<file path="src/rtl/min_max_pkg.sv">
// min_max_pkg: shared state encoding and counter sizing for the min/max window block
package min_max_pkg;
  typedef enum logic [1:0] {
    ST_EMPTY = 2'd0,
    ST_ACCUM = 2'd1,
    ST_HOLD  = 2'd2
  } state_t;
  function automatic int cnt_width(input int n);
    return $clog2(n + 1);
  endfunction
endpackage

</file>
<file path="src/rtl/min_max_cmp.sv">
// min_max_cmp: folds a new sample into a running low/high pair
module min_max_cmp #(
  parameter int W      = 8,
  parameter bit SIGNED = 1'b0
) (
  input  logic [W-1:0] lo,
  input  logic [W-1:0] hi,
  input  logic [W-1:0] x,
  output logic [W-1:0] smaller,
  output logic [W-1:0] larger
);
  logic lt_lo, gt_hi;
  // strict compares keep the stored value on ties
  assign lt_lo   = SIGNED ? ($signed(x) < $signed(lo)) : (x < lo);
  assign gt_hi   = SIGNED ? ($signed(x) > $signed(hi)) : (x > hi);
  assign smaller = lt_lo ? x : lo;
  assign larger  = gt_hi ? x : hi;
endmodule

</file>
<file path="src/rtl/min_max_window.sv">
// min_max_window: min/max over fixed non-overlapping windows, result held on a valid/ready port
module min_max_window
  import min_max_pkg::*;
#(
  parameter int INPUT_BIT_WIDTH = 8,
  parameter int WINDOW_LEN      = 4,
  parameter bit SIGNED_MODE     = 1'b0
) (
  input  logic                       Clk,
  input  logic                       nRst,
  input  logic [INPUT_BIT_WIDTH-1:0] InputData,
  input  logic                       InputValid,
  output logic                       InputReady,
  input  logic                       Clear,
  output logic [INPUT_BIT_WIDTH-1:0] OutMin,
  output logic [INPUT_BIT_WIDTH-1:0] OutMax,
  output logic                       OutValid,
  input  logic                       OutReady
);
  localparam int CW = cnt_width(WINDOW_LEN);
  localparam bit ONE = (WINDOW_LEN == 1);
  state_t state, state_nx;
  logic [CW-1:0] cnt, cnt_nx;
  logic [INPUT_BIT_WIDTH-1:0] wmin, wmax, wmin_nx, wmax_nx, cmin, cmax;
  logic accept, load;
  assign accept = InputValid && InputReady;
  min_max_cmp #(.W(INPUT_BIT_WIDTH), .SIGNED(SIGNED_MODE)) u_cmp (
    .lo(wmin), .hi(wmax), .x(InputData), .smaller(cmin), .larger(cmax)
  );
  always_comb begin
    state_nx = state;
    cnt_nx   = cnt;
    wmin_nx  = wmin;
    wmax_nx  = wmax;
    load     = 1'b0;
    if (Clear) begin
      state_nx = ST_EMPTY;
      cnt_nx   = '0;
    end else begin
      unique case (state)
        ST_EMPTY: if (accept) begin
          wmin_nx  = InputData;
          wmax_nx  = InputData;
          cnt_nx   = CW'(1);
          state_nx = ONE ? ST_HOLD : ST_ACCUM;
          load     = ONE;
        end
        ST_ACCUM: if (accept) begin
          wmin_nx = cmin;
          wmax_nx = cmax;
          cnt_nx  = cnt + CW'(1);
          if (cnt == CW'(WINDOW_LEN - 1)) begin
            state_nx = ST_HOLD;
            load     = 1'b1;
          end
        end
        ST_HOLD: if (OutReady) begin
          state_nx = ST_EMPTY;
          cnt_nx   = '0;
        end
        default: begin
          state_nx = ST_EMPTY;
          cnt_nx   = '0;
        end
      endcase
    end
  end
  // ready and valid are registered decodes of the next state
  always_ff @(posedge Clk or negedge nRst) begin
    if (!nRst) begin
      state      <= ST_EMPTY;
      cnt        <= '0;
      wmin       <= '0;
      wmax       <= '0;
      OutMin     <= '0;
      OutMax     <= '0;
      OutValid   <= 1'b0;
      InputReady <= 1'b0;
    end else begin
      state      <= state_nx;
      cnt        <= cnt_nx;
      wmin       <= wmin_nx;
      wmax       <= wmax_nx;
      OutValid   <= (state_nx == ST_HOLD);
      InputReady <= (state_nx != ST_HOLD);
      if (load) begin
        OutMin <= wmin_nx;
        OutMax <= wmax_nx;
      end
    end
  end
endmodule

</file>
<file path="config.mk">
export PLATFORM = ihp-sg13g2
export DESIGN_NAME = min_max_window
export DESIGN_NICKNAME = d
export VERILOG_FILES = /design/src/rtl/min_max_pkg.sv /design/src/rtl/min_max_cmp.sv /design/src/rtl/min_max_window.sv
export SDC_FILE = /design/constraint.sdc
export NUM_CORES = 1
export LEC_CHECK = 0
export BUFFER_PORTS_ARGS = -buffer_cell sg13g2_buf_2
export CORE_ASPECT_RATIO = 1.5
export CORE_UTILIZATION = 45
export CTS_CLUSTER_DIAMETER = 120
export DETAILED_ROUTE_END_ITERATION = 16
export GPL_TIMING_DRIVEN = 0
export PLACE_DENSITY = 0.66
export REMOVE_ABC_BUFFERS = 1
export SETUP_SLACK_MARGIN = 0.02
export SYNTH_ARGS = -nofsm -noshare
export SYNTH_HDL_FRONTEND = slang
export SYNTH_SLANG_ARGS = --single-unit
</file>
<file path="constraint.sdc">
create_clock -name Clk -period 1.6 [get_ports Clk]
set_clock_uncertainty 0.2 [all_clocks]
set_input_delay 0.16 -clock Clk [delete_from_list [all_inputs] [get_ports Clk]]
set_output_delay 0.16 -clock Clk [all_outputs]
set_load 0.01 [all_outputs]
</file>
-- Word level (Yosys, flattened, before mapping)
Cells that the tools add are included.
- mux-type cells: 25
- reductions and logical operators: 3
- eq/ne operators: 8
- add/subtract/negate cells: 1
- order comparisons: 2
- operators with widths (kind ; number):
    $mux W8 ; 8
    $pmux W8 S2 ; 2
    $mux W3 ; 4
    $mux W2 ; 5
    $ne A3 B3 Y1 const B ; 3
    $pmux W3 S3 ; 1
    $gt A8 B8 Y1 ; 1
    $lt A8 B8 Y1 ; 1
    $pmux W2 S3 ; 1
    $eq A2 B2 Y1 const B ; 2
    $mux W1 ; 4
    $add A3 B1 Y3 const B ; 1
    $eq A3 B2 Y1 const B ; 1
    $reduce_and A3 Y1 ; 1
    $eq A2 B1 Y1 const B ; 1
    $logic_not A2 Y1 ; 1
    $ne A2 B2 Y1 const B ; 1
    $logic_and A1 B1 Y1 ; 1
- logic and storage cells: 47
- bits of input ports: 13
- bits in registers: 39

-- Logic depth before layout (Yosys ltp)
Gate-level depths: netlist of the first run.
- word-level depth: 6
- depth in mapped cells: 9

-- By module
From an unflattened synthesis of the first run, not the netlist that was laid out.
- cells, all modules: 255
- area total of the unflattened synthesis: 4225.6 um2
- by module, submodules not included (module ; area an instance (um2) ; cells an instance ; times used):
    min_max_window ; 3102.5 ; 146 ; 1
    min_max_cmp ; 1123.0 ; 109 ; 1

-- Least setup slack after synthesis of the first run
OpenSTA, ideal clock, no wires.
- path type: register -> register
- from: register, netlist name OutValid
- to: register OutMin[6]
- setup slack: 0.255 ns
- arrival: 1.023 ns
- required time: 1.278 ns
- stages on the path, launching flop included: 9
- buffers on the path: 2
- setup time: 0.122 ns
- path through: dfrbpq_1 nor2_1 and2_1 and3_1 buf_1 buf_2 nand2_1 a21o_1 nand3_1
- RTL lines (item ; RTL line ; source):
    end signal: assignment ; min_max_window.sv:87 ; OutMin <= wmin_nx;
    end: declaration ; min_max_window.sv:15 ; output logic [INPUT_BIT_WIDTH-1:0] OutMin,

-- Worst setup path in the final report of the first run
- from: register wmin[0]
- to: register wmin[5]
- longest elaborated chain between the ends: 5
- RTL lines (item ; RTL line ; source):
    start: declaration ; min_max_window.sv:24 ; logic [INPUT_BIT_WIDTH-1:0] wmin, wmax, wmin_nx, wmax_nx, cmin, cmax;
    start signal: assignment ; min_max_window.sv:82 ; wmin <= wmin_nx;
    $lt A8 B8 Y1 ; min_max_cmp.sv:14 ; assign lt_lo = SIGNED ? ($signed(x) < $signed(lo)) : (x < lo);
    $mux W8 ; min_max_cmp.sv:16 ; assign smaller = lt_lo ? x : lo;
    $mux W8 ; min_max_window.sv:48 ; ST_ACCUM: if (accept) begin
    $pmux W8 S2 ; min_max_window.sv:40 ; unique case (state)
    $mux W8 ; min_max_window.sv:36 ; if (Clear) begin
    net wmin_nx[5] ; min_max_window.sv:24 ;
The timed path passes the listed nets, and every way through them passes these cells.
A chain may end at the register's enable or synchronous reset.

==> results of run 1 <==
layout make-up:
| cell class | count | area share (%) |
|---|---|---|
| Clock inverter | 2 | 0.2125 |
| Sequential cell | 38 | 36.58 |
| Multi-Input combinational cell | 206 | 41.68 |
| Timing Repair Buffer | 90 | 16.93 |
| Inverter | 19 | 2.054 |
| Clock buffer | 9 | 2.550 |
through the flow:
step                total power [mW]  area [um2]
floorplan                      1.704        4075
global placement               1.819        4347
detailed placement             1.864        4616
CTS                            2.331        4993
global route                   2.472        5124
finish                         2.376        5124
placed cells by master, fill, tap and decap left out, drive strengths merged:
master,instances
nor2b,18
a21o,17
and2,6
nor3,2
nand3,16
nand4,15
dfrbpq,38
dlygate4sd3,9
a21oi,19
mux2,4
inv,21
a22oi,19
nand2,35
nor2,10
nor4,2
nand2b,5
and3,2
a221oi,23
o21ai,13
buf,90
final timing paths:
path                                   start        end  depth (start not counted)
worst max register to register       wmin[0]    wmin[5]                          8
worst min register to register     OutMin[5]  OutMin[5]                          2
worst max-delay path                 wmin[0]    wmin[5]                          8
min in group asynchronous               nRst    wmax[4]                          2
worst min-delay path            InputData[0]    wmax[0]                          3
max in group asynchronous               nRst  OutMax[3]                          4
critical path: cells and delay by family, from the launching register on:
kind | cells | cell delay [ns]
buffers and inverters | 2 | 0.25
AOI/OAI and AO/OA | 5 | 0.62
and+or+nand+nor | 1 | 0.09
DFF | 1 | 0.21
metal layers:
metal,wire [um],up-vias
Metal3,3876,150
Metal5,23,-
Metal2,5549,1151
Metal4,885,2
Metal1,-,1231
kinds of logic (layout without fill, tap and decap cells):
| kind of cell | Yosys count | count (layout) |
|---|---|---|
| simple gates | 111 | 111 |
| compound gates | 91 | 91 |
| buf+inv | 45 | 120 |
| flops | 38 | 38 |
| mux | 4 | 4 |
power by group through the flow:
stage | Clock [mW] | Sequential [mW] | Combinational [mW]
after floorplan | 0 | 1.46 | 0.239
after global placement | 0 | 1.48 | 0.342
after detailed placement | 0 | 1.48 | 0.383
after CTS | 0.447 | 1.47 | 0.420
after global routing | 0.484 | 1.49 | 0.502
final | 0.437 | 1.48 | 0.461
registers in the layout (all words and copies together), names as in the netlist:
| signal | flops |
|---|---|
| InputReady | 1 |
| state | 1 |
| OutMin | 8 |
| OutMax | 8 |
| wmin | 8 |
| cnt | 3 |
| OutValid | 1 |
| wmax | 8 |
what timing repair did:
item                                   in CTS  in global routing
setup endpoints to repair                  30                 24
endpoints found under the hold margin       7                  0
pin swaps                                   3                  8
hold buffers                                9                  0
resized for setup                          21                 19
setup buffers                               4                 10
==> qor.txt, run 1 <==
share of layout cells above drive strength 1 - 21.70%
sequential standard cell area - 0.001874 mm2
die area - 0.01784 mm2
routed vias - 2534
slowest CP cell - dfrbpq_2
die height - 155.1 um
Psw - 0.5593 mW
simple-gate share of the synthesized area - 22.79%
area of the multi-input gates - 0.002136 mm2
Final Setup Violations - 0
commonest cells in the netlist - dfrbpq_1, nand2_1, a221oi_1
final hold vios - 0
Metal2 usage in global routing - 22.05%
outcome - completed
P_int - 1.816 mW
CP Data Required Time - 1.48 ns
first-pass GRT wire length - 15780 um
top_reg_cell synth - dfrbpq_1
FILL cells - 536
clk root buf - buf_4
starting density of the core - 46.31%
mux cell area share after synthesis - 1.679%
dpl hpwl - 7332 um
WS Path Type - register to register
crit path time final - 1.521 ns
Port Buffers - 30
pwr dens - 463.7 mW/mm2
max_cap viols - 0
Max FO, Critical Path - 8
fin crit share - 95.08%
WP data arrival - 1.40 ns
RSZ-0062 raised after global routing - true
P&R area growth vs syn - 18.51%
vias per cell - 6.962
Worst Setup Start Kind - register
CP dominant cell by count - a221oi_1
most area-hungry cell type in the Yosys netlist - dfrbpq_1
largest net degree at the start of global routing - 9
Logic pwr share - 19.4%
CTS tree - built
WHS - 0.01192 ns
top cell type's share of synthesized area - 43.06%
n_diodes - 0
CTS max path bufs - 2
R2R setup slack - 0.08 ns
unique cell type count in the Yosys netlist - 26
Peak VDD IR - 4.718 mV
Clk pin slew, worst setup/hold paths - 0.04 ns
Final Worst Setup Slack - 0.07873 ns
top-count cell post-synth - dfrbpq_1
post-synthesis sequential area ratio - 43.06%
initial antenna violation count - 0
Max Fclk - 657.3 MHz
crit end category - register
cell row count - 31
Final ANT Viol Nets - 0
Slew Limit Headroom - 82.20%
synthesis-stage register bit count - 38
largest family of logic cells by synthesized area - compound AO/OA/AOI/OAI gates
Most Crowded Layer GR - Metal2
top cells by area, synth - dfrbpq_1, a221oi_1, nand2_1
post-place setup slack - -0.5478 ns
TritonCTS Buffers - 9
Worst-Skew Late Latency - 0.23 ns
number of tapcells - 0
Cells after Synth - 289
synthesized area per cell - 14.96 um2
Static Leak - 291.2 nW
DR DRC count - 0
power share of the clock group - 18.4%
Metal3 GRT Util - 10.96%
total gr overflow - 0
Synth Cell Area - 0.004324 mm2
Switching Share - 23.54%
pins over their fanout limit - 0
Final Max Tran Viols - 0
first drt pass iteration count - 5
clk sinks - 38
fraction of synthesized cell area in xor and xnor cells - 0%
warning count from the yosys run - 1
# IOs - 31
CTS H-tree depth - 3
Total Neg Setup Slack - 0 ns
WL/cell - 28.39 um
part of the power in registers - 62.2%
Compound-Gate Fraction of Synth Area - 24.33%
DP Cell Count - 330
Non-Filler Instances - 364
Metal4 Track Usage GR - 0.7497%
core area - 0.009337 mm2
drt total wl - 10340 um
fin nets - 377
critical path, cell by cell - nand2b_1 -> a221oi_1 -> a221oi_1 -> o21ai_1 -> buf_4 -> buf_4 -> a221oi_1 -> a221oi_1
max incr delay on CP - 0.21 ns
slew at the pin closest to its max-slew limit - 0.4464 ns
initial drt markers - 290
Die Wd - 115.0 um
RePlAce Congestion - 0.4647
global-route usage over all layers - 8.160%
worst hold path type - input port to register
final core occ - 54.88%
vias in the first global route - 2366
Power figures use the tool's default switching activity.
==> run 2, diff against run 1 <==
ABC_AREA = 1   (was unset)
==> qor.txt, run 2 <==
Die Wd - 114.2 um
Worst-Skew Late Latency - 0.23 ns
TritonCTS Buffers - 9
DR DRC count - 0
pwr dens - 492.2 mW/mm2
cell row count - 31
crit path time final - 1.628 ns
final hold vios - 0
Peak VDD IR - 4.985 mV
Clk pin slew, worst setup/hold paths - 0.04 ns
Port Buffers - 30
largest net degree at the start of global routing - 9
Worst Setup Start Kind - register
Final Max Tran Viols - 0
Final Worst Setup Slack - -0.02834 ns
Max FO, Critical Path - 8
initial antenna violation count - 0
unique cell type count in the Yosys netlist - 22
clk sinks - 38
crit end category - register
routed length on Metal2 - 4829 um
die area - 0.01757 mm2
Synth Cell Area - 0.004235 mm2
WS Path Type - register to register
synthesized area per cell - 12.46 um2
R2R setup slack - -0.03 ns
top cells by area, synth - dfrbpq_1, nand2_1, inv_1
Static Leak - 273.1 nW
die height - 153.8 um
clk root buf - buf_4
vias per cell - 5.656
share of layout cells above drive strength 1 - 27.59%
vias in the first global route - 2250
core area - 0.009224 mm2
RePlAce Congestion - 0.4579
max_cap viols - 0
Cells after Synth - 340
CP Data Required Time - 1.51 ns
top_reg_cell synth - dfrbpq_1
total gr overflow - 0
Metal3 WL - 3494 um
fin crit share - 101.8%
commonest cells in the netlist - nand2_1, dfrbpq_1, inv_1
Slew Limit Headroom - 83.86%
Final Setup Violations - 9
most common cell after layout, fill and taps aside - nand2_1
most area-hungry cell type in the Yosys netlist - dfrbpq_1
max layer used - Metal4
Max Fclk - 614.1 MHz
WL/cell - 20.53 um
n_diodes - 0
failing checks - negative setup slack
post-synthesis sequential area ratio - 43.96%
CTS max path bufs - 2
fin nets - 437
Post-DP Area - 0.004607 mm2
routed vias - 2398
RSZ-0062 raised after global routing - true
# IOs - 31
synthesis-stage register bit count - 38
global-route usage over all layers - 6.873%
top-count cell post-synth - nand2_1
CTS tree - built
first drt pass iteration count - 4
P&R area growth vs syn - 23.35%
starting density of the core - 45.91%
initial drt markers - 150
first-pass GRT wire length - 13500 um
final instance area - 0.005224 mm2
number of tapcells - 0
drt total wl - 8706 um
post-place setup slack - -0.4714 ns
slew at the pin closest to its max-slew limit - 0.4046 ns
warning count from the yosys run - 1
Final ANT Viol Nets - 0
outcome - finished with violations
dpl hpwl - 6524 um
top cell type's share of synthesized area - 43.96%
FILL cells - 559
CTS H-tree depth - 3
pins over their fanout limit - 0
most frequent cells in the layout - nand2_1, nand2_2, buf_1
Metal4 routed WL - 382 um
WP data arrival - 1.54 ns
worst hold path type - input port to register
run 2: cell count changes after synthesis, sizes merged, moves of 5 or more:
cell and change:
a22oi -13, a221oi -23, a21oi -5, nor2 +10, a21o -17, and2 -6, nor2b -17, inv +19
nand2 +130, o21ai +7, buf -18, nand4 -14
run 2: final timing paths:
check,from,cells past startpoint,end
worst max-delay path,wmax[6],15,OutMax[4]
worst min-delay path,InputData[7],3,wmin[7]
worst max register to register,wmax[6],15,OutMax[4]
worst min register to register,cnt[1],2,cnt[1]
max in group asynchronous,nRst,4,InputReady
min in group asynchronous,nRst,2,wmax[7]
run 2: metrics by stage:
| step | total power [mW] | std cells | hold slack, ns | TNS [ns] | util (%) |
|---|---|---|---|---|---|
| final | 2.571 | 424 | 0.01834 | -0.1427 | 56.63 |
| after global routing | 2.700 | 424 | 0.006287 | -2.076 | 56.63 |
| after CTS | 2.490 | 410 | 0.003246 | -0.4462 | 53.66 |
| after detailed placement | 2.035 | 386 | 0.08101 | -7.215 | 49.94 |
| after global placement | 2.006 | 362 | 0.07850 | -11.02 | 48.05 |
| after floorplan | 1.863 | 332 | 0.05701 | -0.5556 | - |
run 2: worst max-delay path, cell delays in order (launching register included):
cell and delay, ns:
dfrbpq_2 0.21, inv_4 0.03, a22oi_1 0.10, nand4_1 0.18, nor2_2 0.10, nand2_1 0.06
nand2_1 0.04, nand3_1 0.10, buf_4 0.13, nand2b_1 0.10, nand2_2 0.05, nand2_2 0.04
nand2_2 0.03, nand2_2 0.05, nand2_1 0.04, nand2_1 0.05
run 2: power breakdown:
| part | switching [mW] | internal [mW] |
|---|---|---|
| clock | 0.210 | 0.209 |
| combinational | 0.358 | 0.256 |
| sequential | 0.0651 | 1.47 |
run 2: kinds of logic (layout without fill, tap and decap cells):
family / Yosys count / count (layout) / synth area share (%)
compound gates: 40 / 40 / 8.821
xor+xnor: 1 / 1 / 0.3428
buf+inv: 46 / 130 / 6.856
flops: 38 / 38 / 43.96
mux: 1 / 1 / 0.4285
simple gates: 214 / 214 / 39.59
run 2: metal layers:
layer   up-vias  global-route usage [%]
Metal5        -                       0
Metal4        0                       0
Metal3       67                   10.15
Metal2     1070                   18.08
Metal1     1261                       -
run 2: layout make-up:
| class | instances | area [um2] | area share [%] |
|---|---|---|---|
| clock buffer | 9 | 130.6 | 2.501 |
| clock inverter | 2 | 10.89 | 0.2084 |
| inverter | 38 | 219.5 | 4.203 |
| multi-input combinational | 256 | 2246 | 43.00 |
| sequential | 38 | 1871 | 35.81 |
| timing repair buffer | 81 | 745.7 | 14.28 |
run 2: repair_timing:
action / CTS / global route
setup buffers: 12 / 15
cloned: 0 / 0
gates resized for setup: 18 / 45
setup endpoints to repair: 26 / 29
hold buffers: 4 / 0
endpoints found under the hold margin: 4 / 0
pin swaps: 4 / 7
==> run 3, diff against run 2 <==
MAX_ROUTING_LAYER = Metal4   (was unset)
==> qor.txt, run 3 (synthesis results as in run 2) <==
initial drt markers - 173
core area - 0.009224 mm2
slew at the pin closest to its max-slew limit - 0.3789 ns
crit end category - register
initial antenna violation count - 0
Final Setup Violations - 8
final hold vios - 0
TritonCTS Buffers - 9
share of layout cells above drive strength 1 - 27.59%
clk root buf - buf_4
CTS max path bufs - 2
CTS H-tree depth - 3
part of the power in registers - 59.9%
die area - 0.01757 mm2
Switching Share - 24.52%
CP Data Required Time - 1.51 ns
Max FO, Critical Path - 8
drt total wl - 8686 um
WP data arrival - 1.53 ns
outcome - finished with violations
Final ANT Viol Nets - 0
largest net degree at the start of global routing - 9
cell row count - 31
total gr overflow - 0
Post-DP Area - 0.004607 mm2
Final Worst Setup Slack - -0.01970 ns
most common cell after layout, fill and taps aside - nand2_1
R2R setup slack - -0.02 ns
CTS tree - built
Slew Limit Headroom - 84.89%
Psw - 0.6296 mW
final core occ - 56.63%
WS Path Type - register to register
fin nets - 437
P&R area growth vs syn - 23.35%
Peak VDD IR - 4.950 mV
RSZ-0062 raised after global routing - true
first drt pass iteration count - 4
Port Buffers - 30
# IOs - 31
crit path time final - 1.620 ns
Final Max Tran Viols - 0
clk sinks - 38
worst hold path type - input port to register
pwr dens - 491.6 mW/mm2
die height - 153.8 um
dpl hpwl - 6524 um
Worst-Skew Late Latency - 0.22 ns
Metal4 routed WL - 427 um
WL/cell - 20.49 um
Static Leak - 273.1 nW
Worst Setup Start Kind - register
most frequent cells in the layout - nand2_1, nand2_2, buf_1
starting density of the core - 45.91%
DR DRC count - 0
power share of the clock group - 16.3%
first-pass GRT wire length - 13540 um
number of tapcells - 0
routed vias - 2376
failing checks - negative setup slack
P_int - 1.938 mW
Clk pin slew, worst setup/hold paths - 0.04 ns
Logic pwr share - 23.8%
pins over their fanout limit - 0
max_cap viols - 0
WHS - 0.01997 ns
Metal3 WL - 3466 um
fin crit share - 101.2%
Die Wd - 114.2 um
vias in the first global route - 2270
n_diodes - 0
global-route usage over all layers - 9.472%
vias per cell - 5.604
routed length on Metal2 - 4792 um
final instance area - 0.005224 mm2
Max Fclk - 617.4 MHz
RePlAce Congestion - 0.5637
-- run 3: layout make-up --
| cell class | instances | area, um2 |
|---|---|---|
| flip-flops and latches | 38 | 1871 |
| inverters | 38 | 219.5 |
| repair buffers | 81 | 745.7 |
| clock buffers | 9 | 130.6 |
| fillers | 559 | 4001 |
| multi-input cells | 256 | 2246 |
| clock inverters | 2 | 10.89 |
-- run 3: routing by layer --
layer   track usage, %  vias up  part of all wire, %
Metal1               -     1261                    -
Metal2           18.10     1046                   55
Metal3           10.15       69                   40
Metal4               0        0                  4.9
Metal5               -        -                    0
-- run 3: stage by stage --
stage	TNS [ns]	cells	power, mW	setup slack [ns]
after detailed placement	-7.215	386	2.035	-0.4714
final	-0.09329	424	2.568	-0.01970
after global placement	-11.02	362	2.006	-0.5356
after CTS	-0.4462	410	2.490	-0.06894
after global routing	-2.076	424	2.701	-0.1505
after floorplan	-0.5556	332	1.863	-0.04969
-- run 3: power groups by stage --
| stage | Combinational, mW | Sequential [mW] | Clock [mW] |
|---|---|---|---|
| floorplan | 0.323 | 1.54 | 0 |
| global placement | 0.464 | 1.54 | 0 |
| detailed placement | 0.489 | 1.55 | 0 |
| CTS | 0.529 | 1.53 | 0.428 |
| global route | 0.679 | 1.55 | 0.474 |
| finish | 0.612 | 1.54 | 0.418 |
-- run 3: timing repair --
item,CTS,global route
hold endpoints to repair,4,0
hold buffers,4,0
pin swaps,4,7
resized for setup,18,45
endpoints found under the setup margin,26,29
setup buffers,12,15
-- run 3: worst paths after layout --
check,start,to,depth (start not counted)
max in group asynchronous,nRst,InputReady,4
min,InputData[7],wmin[7],3
max,wmax[6],OutMax[4],15
min in group asynchronous,nRst,wmax[7],2
min reg2reg,cnt[1],cnt[1],2
max reg2reg,wmax[6],OutMax[4],15
-- run 3: worst max-delay path, stage by stage, from the launching register on --
cell	delay, ns
dfrbpq_2	0.21
inv_4	0.03
a22oi_1	0.09
nand4_1	0.18
nor2_2	0.10
nand2_1	0.06
nand2_1	0.04
nand3_1	0.10
buf_4	0.13
nand2b_1	0.10
nand2_2	0.05
nand2_2	0.04
nand2_2	0.03
nand2_2	0.05
nand2_1	0.04
nand2_1	0.05
